[src/rtl/sev_seg_pkg.sv]
// Shared constants for the seven-segment display counter.
// Digit format, dp polarity and counting modes.
package sev_seg_pkg;

  localparam int DIGIT_W = 5;
  localparam logic DP_OFF = 1'b1;
  localparam int MODE_HEX = 0;
  localparam int MODE_BCD = 1;
  localparam logic [3:0] BCD_MAX = 4'd9;

endpackage

[src/rtl/sev_seg_tick.sv]
// Prescaler producing a one-cycle tick every DIV enabled cycles.
// Holds its phase while en is low; clr restarts the period.
module sev_seg_tick #(
  parameter int DIV = 4
) (
  input  logic clk_50MHz,
  input  logic rst_n,
  input  logic en,
  input  logic clr,
  output logic tick
);

  localparam int W = (DIV > 1) ? $clog2(DIV) : 1;
  localparam logic [W-1:0] LAST = W'(DIV - 1);

  logic [W-1:0] cnt;
  logic at_last;

  assign at_last = (cnt == LAST);
  assign tick = en && at_last;

  // Period counter: clear wins, otherwise advance while enabled.
  always_ff @(posedge clk_50MHz or negedge rst_n) begin
    if (!rst_n) begin
      cnt <= '0;
    end else if (clr) begin
      cnt <= '0;
    end else if (en) begin
      cnt <= at_last ? '0 : cnt + W'(1);
    end
  end

endmodule

[src/rtl/sev_seg_counter.sv]
// Hex/BCD up/down display counter feeding sev_segdriver.
// Single clock; count and scan timing come from tick enables.
module sev_seg_counter
  import sev_seg_pkg::*;
#(
  parameter int DIGITS    = 4,
  parameter int BCD       = 0,
  parameter int COUNT_DIV = 2097152,
  parameter int SCAN_DIV  = 131072
) (
  input  logic                    clk_50MHz,
  input  logic                    rst_n,
  input  logic                    run,
  input  logic                    up,
  input  logic                    load,
  input  logic [4*DIGITS-1:0]     load_value,
  input  logic [DIGITS-1:0]       dp_en,
  output logic [DIGIT_W*DIGITS-1:0] digits_out,
  output logic                    scan_tick,
  output logic                    count_tick,
  output logic                    wrap
);

  localparam logic [3:0] DMAX =
    (BCD == MODE_BCD) ? BCD_MAX : 4'hF;

  logic [4*DIGITS-1:0]       value;
  logic [4*DIGITS-1:0]       step_v;
  logic [4*DIGITS-1:0]       load_v;
  logic [4*DIGITS-1:0]       nxt_v;
  logic [DIGIT_W*DIGITS-1:0] dig_nx;
  logic [DIGITS:0]           carry;
  logic                      wrap_nx;

  sev_seg_tick #(.DIV(SCAN_DIV)) u_scan (
    .clk_50MHz (clk_50MHz),
    .rst_n     (rst_n),
    .en        (1'b1),
    .clr       (1'b0),
    .tick      (scan_tick)
  );

  sev_seg_tick #(.DIV(COUNT_DIV)) u_count (
    .clk_50MHz (clk_50MHz),
    .rst_n     (rst_n),
    .en        (run),
    .clr       (load),
    .tick      (count_tick)
  );

  assign carry[0] = 1'b1;

  for (genvar i = 0; i < DIGITS; i++) begin : g_dig
    logic [3:0] d;
    logic [3:0] ld;
    logic       lim;

    assign d   = value[4*i +: 4];
    assign ld  = load_value[4*i +: 4];
    assign lim = up ? (d == DMAX) : (d == 4'd0);

    assign step_v[4*i +: 4] =
      !carry[i] ? d :
      lim       ? (up ? 4'd0 : DMAX) :
      up        ? d + 4'd1 : d - 4'd1;

    assign carry[i+1] = carry[i] & lim;

    assign load_v[4*i +: 4] =
      (BCD == MODE_BCD && ld > BCD_MAX) ? 4'd0 : ld;

    assign dig_nx[DIGIT_W*i +: DIGIT_W] =
      {~dp_en[i], nxt_v[4*i +: 4]};
  end

  // Next value: load beats a count step, otherwise hold.
  always_comb begin
    nxt_v = value;
    wrap_nx = 1'b0;
    if (load) begin
      nxt_v = load_v;
    end else if (count_tick) begin
      nxt_v = step_v;
      wrap_nx = carry[DIGITS];
    end
  end

  // Value, driver bus and wrap pulse update together.
  always_ff @(posedge clk_50MHz or negedge rst_n) begin
    if (!rst_n) begin
      value      <= '0;
      digits_out <= {DIGITS{{DP_OFF, 4'h0}}};
      wrap       <= 1'b0;
    end else begin
      value      <= nxt_v;
      digits_out <= dig_nx;
      wrap       <= wrap_nx;
    end
  end

endmodule

[config.mk]
export PLATFORM = ihp-sg13g2
export DESIGN_NAME = sev_seg_counter
export DESIGN_NICKNAME = d
export VERILOG_FILES = /design/src/rtl/sev_seg_pkg.sv /design/src/rtl/sev_seg_tick.sv /design/src/rtl/sev_seg_counter.sv
export SDC_FILE = /design/constraint.sdc
export NUM_CORES = 1
export LEC_CHECK = 0
export BUFFER_PORTS_ARGS = -buffer_cell sg13g2_buf_1
export CAP_MARGIN = 10
export CORE_MARGIN = 20
export CORE_UTILIZATION = 35
export CTS_BUF_LIST = sg13g2_buf_16
export CTS_CLUSTER_SIZE = 4
export DETAILED_ROUTE_END_ITERATION = 10
export GPL_TIMING_DRIVEN = 0
export PLACE_DENSITY = 0.52
export REMOVE_ABC_BUFFERS = 1
export SLEW_MARGIN = 20
export SYNTH_ARGS = -nofsm -noshare
export SYNTH_HDL_FRONTEND = slang
export SYNTH_SLANG_ARGS = --single-unit
[constraint.sdc]
create_clock -name clk_50MHz -period 1.4 [get_ports clk_50MHz]
set_input_delay 0.21 -clock clk_50MHz [delete_from_list [all_inputs] [get_ports clk_50MHz]]
set_output_delay 0.21 -clock clk_50MHz [all_outputs]
set_load 0.1 [all_outputs]
==> summary.md, run 1 <==
| Metric | Value |
|---|---|
| Overall power | 5.18 mW |
| GP Congestion | 0.526 |
| Sequential fraction of the synthesis area | 51.8% |
| Tmin final | 1330 ps |
| Outcome | finished with violations |
| Largest cells by area after synthesis | dfrbpq_1 52%, xnor2_1 6.5%, xor2_1 6.5% |
| Reg-to-reg setup timing slack | 100 ps |
| Routed Antenna Nets | 0 |
| Peak supply drop | 16.0 mV |
| Slew @ Worst Pin | 434 ps |
| Worst r2r dst | value[6]$_DFFE_PN0P_ |
| Row count | 32 |
| Die Width | 166 microns |
| Placement Setup Slack | -415 ps |
| Max cap viols | 0 |
| Vias in the first global route | 2658 |
| Vias per Instance | 6.14 |
| Synth top area share | 51.8% |
| Clk root buf | buf_16 |
| Crit Path Class | flip-flop to primary output |
| CP required | 1190 ps |
| Largest buffer count on any clock path | 2 |
| Largest area contributor in the netlist | dfrbpq_1 |
| Post-Route WL | 10.5 mm |
| Most frequent cell after synthesis | dfrbpq_1 |
| Peak Freq | 0.751 GHz |
| Flops & latches, synth | 59 |
| Clk Latency, worst-skew pair | 210 ps |
| Synth cell count leaders | 59 x dfrbpq_1, 30 x nand2_1, 30 x nor2_1 |
| Worst setup EP type | primary output |
| Drt first pass iters | 4 |
| Max-fanout violation count | 1 |
| Dpl cells | 375 |
| Slew headroom | 82.7% |
| Top FF cell, synth | dfrbpq_1 |
| DRC viols | 0 |
| N_diodes | 0 |
| Initial core utilization | 36.7% |
| Synth cell types | 29 |
| Synth warn | 1 |
| Final Hold Fails | 0 |
| Failing checks | max-fanout violations |
| Metal4 WL post-DR | 117 microns |
| Iter 0 DRT Violations | 105 |
| Num CTS Buffers | 17 |
| H-tree depth | 4 |
| Tapcells inserted | 0 |
| Hold WC Path Type | primary input to flip-flop |
| DIE AREA | 0.0277 sq mm |
| Post-route setup slack | 68.3 ps |
| Final Skew | 6.34 ps |
| Worst Setup Start Kind | flip-flop |
| Routed WL per cell | 25.5 microns |
| Worst Hold Depth | 1 |
| Core Region | 0.0152 sq mm |
| Reg2reg start | u_count.cnt[1]$_DFFE_PN0P_ |
| Synth-to-Final Area Change | 25.8% |
| Non-Filler Instances | 412 |
| Metal3 routed WL | 4.69 mm |
| Initial antenna violation count | 0 |
| Routed vias | 2528 |
| Largest net degree at the start of global routing | 17 |
| Clk sinks | 59 |
| Worst Setup EP | count_tick |
| Avg Inst Size Synth | 17.7 sq um |
| Share of cells above drive strength 1 | 10.7% |
| Global-route wire length before repair | 16.7 mm |
| Setup violators final | 0 |
| HPWL Detailed | 7.67 mm |
| Global route overflow | 0 |
| Final Cycle Share | 95.1% |
| Net count, final | 434 |
| I/O Buffers | 47 |
| Arr. time, crit path | 1120 ps |
| CP startpoint | u_count.cnt[12]$_DFFE_PN0P_ |
| Pwr dens | 737 mW/mm^2 |
| Final Max Tran Viols | 0 |
| Synth Cell Area | 0.00558 sq mm |
| IO Pins | 48 |
| Worst-path clk slew | 20 ps |
| WL Metal2 | 5.68 mm |
| Worst r2r path cells | 6 |
| Leak | 552 nW |
| Gr usage total | 5.25% |
| CP Max Fanout | 8 |
| Die height | 166 microns |
| RSZ-0062 raised after global routing | true |
| TritonCTS clock tree | built |
| Hold slack | 82.9 ps |
| Mapped Cells | 316 |
layout by cell type (no fill, tap or decap):
| cell | synthesis | layout |
|---|---|---|
| nor2_1 | 30 | 29 |
| nor3_1 | 11 | 9 |
| buf_16 | 0 | 17 |
| or3_1 | 1 | 1 |
| buf_1 | 10 | 76 |
| nor3_2 | 2 | 4 |
| or4_1 | 5 | 5 |
| nor2b_1 | 5 | 5 |
| nand3_1 | 18 | 18 |
| buf_8 | 0 | 2 |
| a22oi_1 | 4 | 4 |
| mux2_1 | 8 | 6 |
| and4_2 | 0 | 1 |
| a21oi_1 | 7 | 7 |
| xor2_1 | 25 | 25 |
| dfrbpq_2 | 0 | 5 |
| nand3b_1 | 3 | 3 |
| nand4_1 | 21 | 21 |
| and2_1 | 6 | 6 |
| dfrbpq_1 | 59 | 54 |
| and3_1 | 2 | 2 |
| inv_1 | 8 | 13 |
| xnor2_1 | 25 | 25 |
| nand2_1 | 30 | 29 |
| and4_1 | 6 | 5 |
| buf_4 | 1 | 4 |
| mux2_2 | 0 | 2 |
| or2_1 | 3 | 3 |
| nor4_2 | 1 | 2 |
| nand2_2 | 0 | 1 |
| nor2_2 | 1 | 2 |
| o21ai_1 | 9 | 9 |
| nand2b_1 | 7 | 7 |
| nor4_1 | 7 | 6 |
| buf_2 | 1 | 4 |
logic make-up (layout without fill, tap and decap cells):
| group | after synthesis | in the layout | share of synthesized area [%] |
|---|---|---|---|
| flip-flops | 59 | 59 | 51.8 |
| AO/OA/AOI/OAI | 20 | 20 | 3.38 |
| multiplexers | 8 | 8 | 2.60 |
| buffers and inverters | 20 | 116 | 2.50 |
| AND/OR/NAND/NOR | 159 | 159 | 26.8 |
| XOR/XNOR | 50 | 50 | 13.0 |
power by group:
part           internal, mW  switching, mW  total (mW)
Sequential             2.32         0.0494        2.37
Combinational         0.109          0.304       0.413
Clock                  1.76          0.633        2.39
Total                  4.19          0.987        5.18
critical path, cell delays in order (launching register included):
cell and delay, ps:
dfrbpq_2 200, nand3_1 110, or4_1 260, buf_4 120, nor2_2 90, buf_8 130
area by class of cell:
type                       count  area (sq um)
clock inverter                 5          27.2
fill                         910          8180
multi-input combinational    237          2590
inverter                       8          43.5
sequential                    59          2900
clock buffer                  17           771
timing repair buffer          86           693
metrics by stage:
stage / cell area, sq um / TNS [ps] / utilization (%)
final: 7030 / 0 / 46.2
after global routing: 7030 / -41.0 / 46.2
after CTS: 6920 / -74.3 / 45.5
after detailed placement: 6000 / -6160 / 39.5
after global placement: 5830 / -40300 / 38.3
after floorplan: 5490 / -1210 / -
repair_timing:
item	in CTS	in global routing
setup buffers	8	7
resized for setup	9	16
hold buffers	0	0
pin swaps	4	6
setup endpoints to repair	21	21
routing by layer:
layer	vias up	part of all wire [%]	global-route usage, %
Metal3	35	45	8.64
Metal4	0	1.1	0
Metal5	-	0	0
Metal1	1333	-	-
Metal2	1160	54	12.8
worst min path at each step:
stage | to | start | slack, ps
6_report | digits_out[9]$_DFF_PN1_ | dp_en[1] | 80
5_1_grt | digits_out[14]$_DFF_PN1_ | dp_en[2] | 60
4_1_cts | digits_out[9]$_DFF_PN1_ | dp_en[1] | 60
3_5_place_dp | u_scan.cnt[16]$_DFF_PN0_ | u_scan.cnt[16]$_DFF_PN0_ | 280
3_3_place_gp | u_scan.cnt[7]$_DFF_PN0_ | u_scan.cnt[7]$_DFF_PN0_ | 270
2_1_floorplan | digits_out[14]$_DFF_PN1_ | dp_en[2] | 240
registers in the layout, indices dropped and copies added (netlist names):
| register | count |
|---|---|
| digits_out | 5 |
| u_count.cnt | 21 |
| u_scan.cnt | 17 |
| value | 15 |
| wrap | 1 |
No activity file was read; power rests on OpenSTA's default activity.
==> run 2, diff against run 1 <==
--- a/config.mk
+++ b/config.mk
@@ -13,9 +13,10 @@
 export CTS_CLUSTER_SIZE = 4
 export DETAILED_ROUTE_END_ITERATION = 10
 export GPL_TIMING_DRIVEN = 0
-export PLACE_DENSITY = 0.52
+export PLACE_DENSITY = 0.51
 export REMOVE_ABC_BUFFERS = 1
 export SLEW_MARGIN = 20
 export SYNTH_ARGS = -nofsm -noshare
 export SYNTH_HDL_FRONTEND = slang
+export SYNTH_HIERARCHICAL = 1
 export SYNTH_SLANG_ARGS = --single-unit
==> run 2 against run 1 <==
Against the previous run:
- the flow finishes with violations (max-fanout violations, negative setup slack)
- flip-flop and latch count unchanged
- sequential share of layout area fell by 2.8 points
- critical path depth grew 5
- die area rose by 5.9%
- synthesized cell count up 12%
- combinational power increased by 8.5%
- clock power is essentially flat
- critical endpoint is now value[13]$_DFFE_PN0P_
- highest routed layer unchanged
==> summary.md, run 2 <==
| Metric | Value |
|---|---|
| HPWL Detailed | 8.00 mm (was 7.67 mm) |
| RSZ-0062 raised after global routing | true (unchanged) |
| Synth Cell Area | 0.00602 sq mm (was 0.00558 sq mm) |
| CP Cell Sequence | and4_2 > nand3_1 > buf_2 > nor3_2 > nor2b_1 > a22oi_1 > buf_2 > buf_8 > or4_1 > nand4_1 (was nand3_1 > or4_1 > buf_4 > nor2_2 > buf_8) |
| Commonest non-fill, non-tap cell in the layout | buf_1 (unchanged) |
| Simple-gate portion of the synthesized area | 28.1% (was 26.8%) |
| Int Power | 4.22 mW (was 4.19 mW) |
| Leak | 590 nW (was 552 nW) |
| Largest area contributor in the netlist | dfrbpq_1 (unchanged) |
| Post-Route WL | 11.7 mm (was 10.5 mm) |
| DRC viols | 0 (unchanged) |
| Clk sinks | 59 (unchanged) |
| Post-route setup slack | -87.1 ps (was 68.3 ps) |
| H-tree depth | 4 (unchanged) |
| DIE AREA | 0.0293 sq mm (was 0.0277 sq mm) |
| Avg Inst Size Synth | 17.0 sq um (was 17.7 sq um) |
| Flops & latches, synth | 59 (unchanged) |
| Biggest regs | u_count/cnt (21), u_scan/cnt (17), value (15) (was u_count.cnt (21), u_scan.cnt (17), value (15)) |
| Pwr dens | 695 mW/mm^2 (was 737 mW/mm^2) |
| Overall power | 5.26 mW (was 5.18 mW) |
| Synth top area share | 48.0% (was 51.8%) |
| Tapcells inserted | 0 (unchanged) |
| XOR/XNOR Fraction of Synth Area | 7.72% (was 13.0%) |
| Sw power | 1.04 mW (was 987 uW) |
| Arr. time, crit path | 1580 ps (was 1120 ps) |
| Outcome | finished with violations (unchanged) |
| Global-route wire length before repair | 18.5 mm (was 16.7 mm) |
| Share of cells above drive strength 1 | 12.2% (was 10.7%) |
| Tmin final | 1490 ps (was 1330 ps) |
| Max-fanout violation count | 1 (unchanged) |
| Final Hold Fails | 0 (unchanged) |
| Power share of the sequential group | 45.7% (was 45.8%) |
| Clk root buf | buf_16 (unchanged) |
| Initial antenna violation count | 0 (unchanged) |
| Clk Latency, worst-skew pair | 210 ps (about the same) |
| Routed WL per cell | 25.0 microns (was 25.5 microns) |
| Gr usage total | 5.60% (was 5.25%) |
| Metal3 routed WL | 5.27 mm (was 4.69 mm) |
| Mapped Cells | 355 (was 316) |
| Peak Freq | 0.672 GHz (was 0.751 GHz) |
| Compound-Gate Fraction of Synth Area | 9.10% (was 3.38%) |
| Iter 0 DRT Violations | 72 (was 105) |
| Top FF cell, synth | dfrbpq_1 (unchanged) |
| Failing checks | max-fanout violations, negative setup slack (was max-fanout violations) |
| Combinational share of power | 8.5% (was 8.0%) |
| Net count, final | 491 (was 434) |
| Vias in the first global route | 2823 (was 2658) |
| Vias per Instance | 6.01 (was 6.14) |
| Worst-path clk slew | 20 ps (about the same) |
| Global route overflow | 0 (unchanged) |
| IO Pins | 48 (unchanged) |
| Metal4 WL post-DR | 72 microns (was 117 microns) |
| Largest net degree at the start of global routing | 18 (was 17) |
| Largest Register | u_count/cnt (was u_count.cnt) |
| Non-Filler Instances | 469 (was 412) |
| Synth cell count leaders | 59 x dfrbpq_1, 33 x o21ai_1, 28 x nor2_1 (was 59 x dfrbpq_1, 30 x nand2_1, 30 x nor2_1) |
| Crit Path Class | flip-flop to flip-flop (was flip-flop to primary output) |
| GP Congestion | 0.527 (was 0.526) |
| Post-synthesis mux area share | 1.24% (was 2.60%) |
| Max reg flops | 21 (unchanged) |
| Most frequent cell after synthesis | dfrbpq_1 (unchanged) |
| Final Max Tran Viols | 0 (unchanged) |
| Routed Antenna Nets | 0 (unchanged) |
| Slew @ Worst Pin | 427 ps (was 434 ps) |
| # hold bufs at CTS | 0 (unchanged) |
| CP most frequent cell | buf_2 |
| Family with the most delay on the worst path | simple AND/OR/NAND/NOR gates (unchanged) |
| Synth warn | 5 (was 1) |
| Largest family of logic cells by synthesized area | simple AND/OR/NAND/NOR gates (unchanged) |
| I/O Buffers | 47 (unchanged) |
| Row count | 33 (was 32) |
| Core Region | 0.0163 sq mm (was 0.0152 sq mm) |
| Initial core utilization | 37.0% (was 36.7%) |
| Largest cells by area after synthesis | dfrbpq_1 48%, xor2_1 5.3%, o21ai_1 5.0% (was dfrbpq_1 52%, xnor2_1 6.5%, xor2_1 6.5%) |
| Worst Setup Start Kind | flip-flop (unchanged) |
| CP Max Fanout | 8 (unchanged) |
| Routed vias | 2818 (was 2528) |
| Hold WC Path Type | primary input to flip-flop (unchanged) |
| TritonCTS clock tree | built (unchanged) |
| Switching Share | 19.8% (was 19.1%) |
| CP bufs+invs | 3 (was 2) |
| WL Metal2 | 6.37 mm (was 5.68 mm) |
| Sequential fraction of the synthesis area | 48.0% (was 51.8%) |
| N_diodes | 0 (unchanged) |
| Final Cycle Share | 106% (was 95.1%) |
| Drt first pass iters | 4 (unchanged) |
| Dpl cells | 415 (was 375) |
| Slowest-stage cell, CP | and4_2 (was or4_1) |
| Die Width | 171 microns (was 166 microns) |
| Most frequent cells in the layout | 98 x buf_1, 45 x dfrbpq_1, 33 x o21ai_1 (was 76 x buf_1, 54 x dfrbpq_1, 29 x nand2_1, 29 x nor2_1) |
| Max cap viols | 0 (unchanged) |
| Die height | 171 microns (was 166 microns) |
| Final Skew | 4.09 ps (was 6.34 ps) |
| Synth-to-Final Area Change | 25.8% (about the same) |
| Setup violators final | 15 (was 0) |
| Clock share of power | 45.8% (was 46.2%) |
| Worst setup EP type | flip-flop (was primary output) |
| CP required | 1490 ps (was 1190 ps) |
| Synth cell types | 33 (was 29) |
| Peak supply drop | 12.1 mV (was 16.0 mV) |
| Num CTS Buffers | 17 (unchanged) |
| Slew headroom | 83.0% (was 82.7%) |
| Largest buffer count on any clock path | 2 (unchanged) |
| Slowest stage delay, CP | 200 ps (was 260 ps) |
==> run 2: cell types whose count changed after synthesis, sizes merged, moves of 4 or more <==
cell,previous run,this run
o21ai,9,33
xnor2,25,10
or3,1,13
a21oi,7,17
buf,12,22
or4,5,13
nand2b,7,0
nand4,21,14
nor3,13,6
and2,6,12
nand2,30,24
nor2b,5,11
mux2,8,4
==> run 2: cells by family after synthesis <==
kind of cell,Yosys count
xor gates and xnor gates,32
AOI/OAI and AO/OA,58
and+or+nand+nor,168
muxes,4
DFF,59
buffers and inverters,32
other,2
==> run 2: final cells by class <==
| type | count | area [sq um] |
|---|---|---|
| multi-input combinational | 262 | 2800 |
| tie | 5 | 36.3 |
| fill | 978 | 8710 |
| sequential | 59 | 2920 |
| timing repair buffer | 111 | 963 |
| clock inverter | 5 | 27.2 |
| inverter | 10 | 54.4 |
| clock buffer | 17 | 771 |
==> run 2: worst register-to-register path, delay by kind of cell, from the launching register on <==
kind,cells,stage delay [ps]
AND/OR/NAND/NOR,6,770
buffers and inverters,3,320
flip-flops,1,180
AO/OA/AOI/OAI,1,110
==> run 2: path summary, 6_finish.rpt <==
kind	startpoint	to	slack, ps	cells after the start
worst max-delay path	u_count/cnt[0]$_DFFE_PN0P_	value[13]$_DFFE_PN0P_	-90	10
worst max register to register	u_count/cnt[0]$_DFFE_PN0P_	value[13]$_DFFE_PN0P_	-90	10
worst min-delay path	dp_en[1]	digits_out[9]$_DFF_PN1_	80	1
worst min register to register	u_scan/cnt[16]$_DFFE_PN0P_	u_scan/cnt[16]$_DFFE_PN0P_	320	2
max in group asynchronous	rst_n	u_count/cnt[5]$_DFFE_PN0P_	390	4
min in group asynchronous	rst_n	u_scan/cnt[9]$_DFFE_PN0P_	380	2
==> run 2: stage by stage <==
step	setup WS, ps	util, %	cell area, sq um	TNS, ps	hold slack (ps)
finish	-87.1	46.5	7570	-907	79.9
floorplan	-1470	-	5760	-23550	242
detailed placement	-1000	38.9	6330	-13800	294
global route	-170	46.5	7570	-2170	60.6
global placement	-1030	37.5	6100	-50820	296
CTS	-93.9	45.7	7440	-552	58.2
==> run 2: per-layer routing <==
layer / vias to the layer above / global-route usage, % / part of all wire, %
Metal1: 1521 / - / -
Metal2: 1276 / 14.0 / 54
Metal5: - / 0 / 0
Metal3: 21 / 8.96 / 45
Metal4: 0 / 0.0314 / 0.61
==> run 2: power by group through the flow <==
stage          combinational (mW)  sequential [mW]  clock [mW]
2_1_floorplan               0.144             2.57           0
3_3_place_gp                0.420             2.42           0
3_5_place_dp                0.444             2.42           0
4_1_cts                     0.450             2.40        2.44
5_1_grt                     0.481             2.41        2.51
6_report                    0.448             2.40        2.41
==> run 2: timing repair <==
item | CTS | global route
setup buffers | 29 | 8
pin swaps | 21 | 12
resized for setup | 30 | 18
endpoints found under the setup margin | 21 | 27
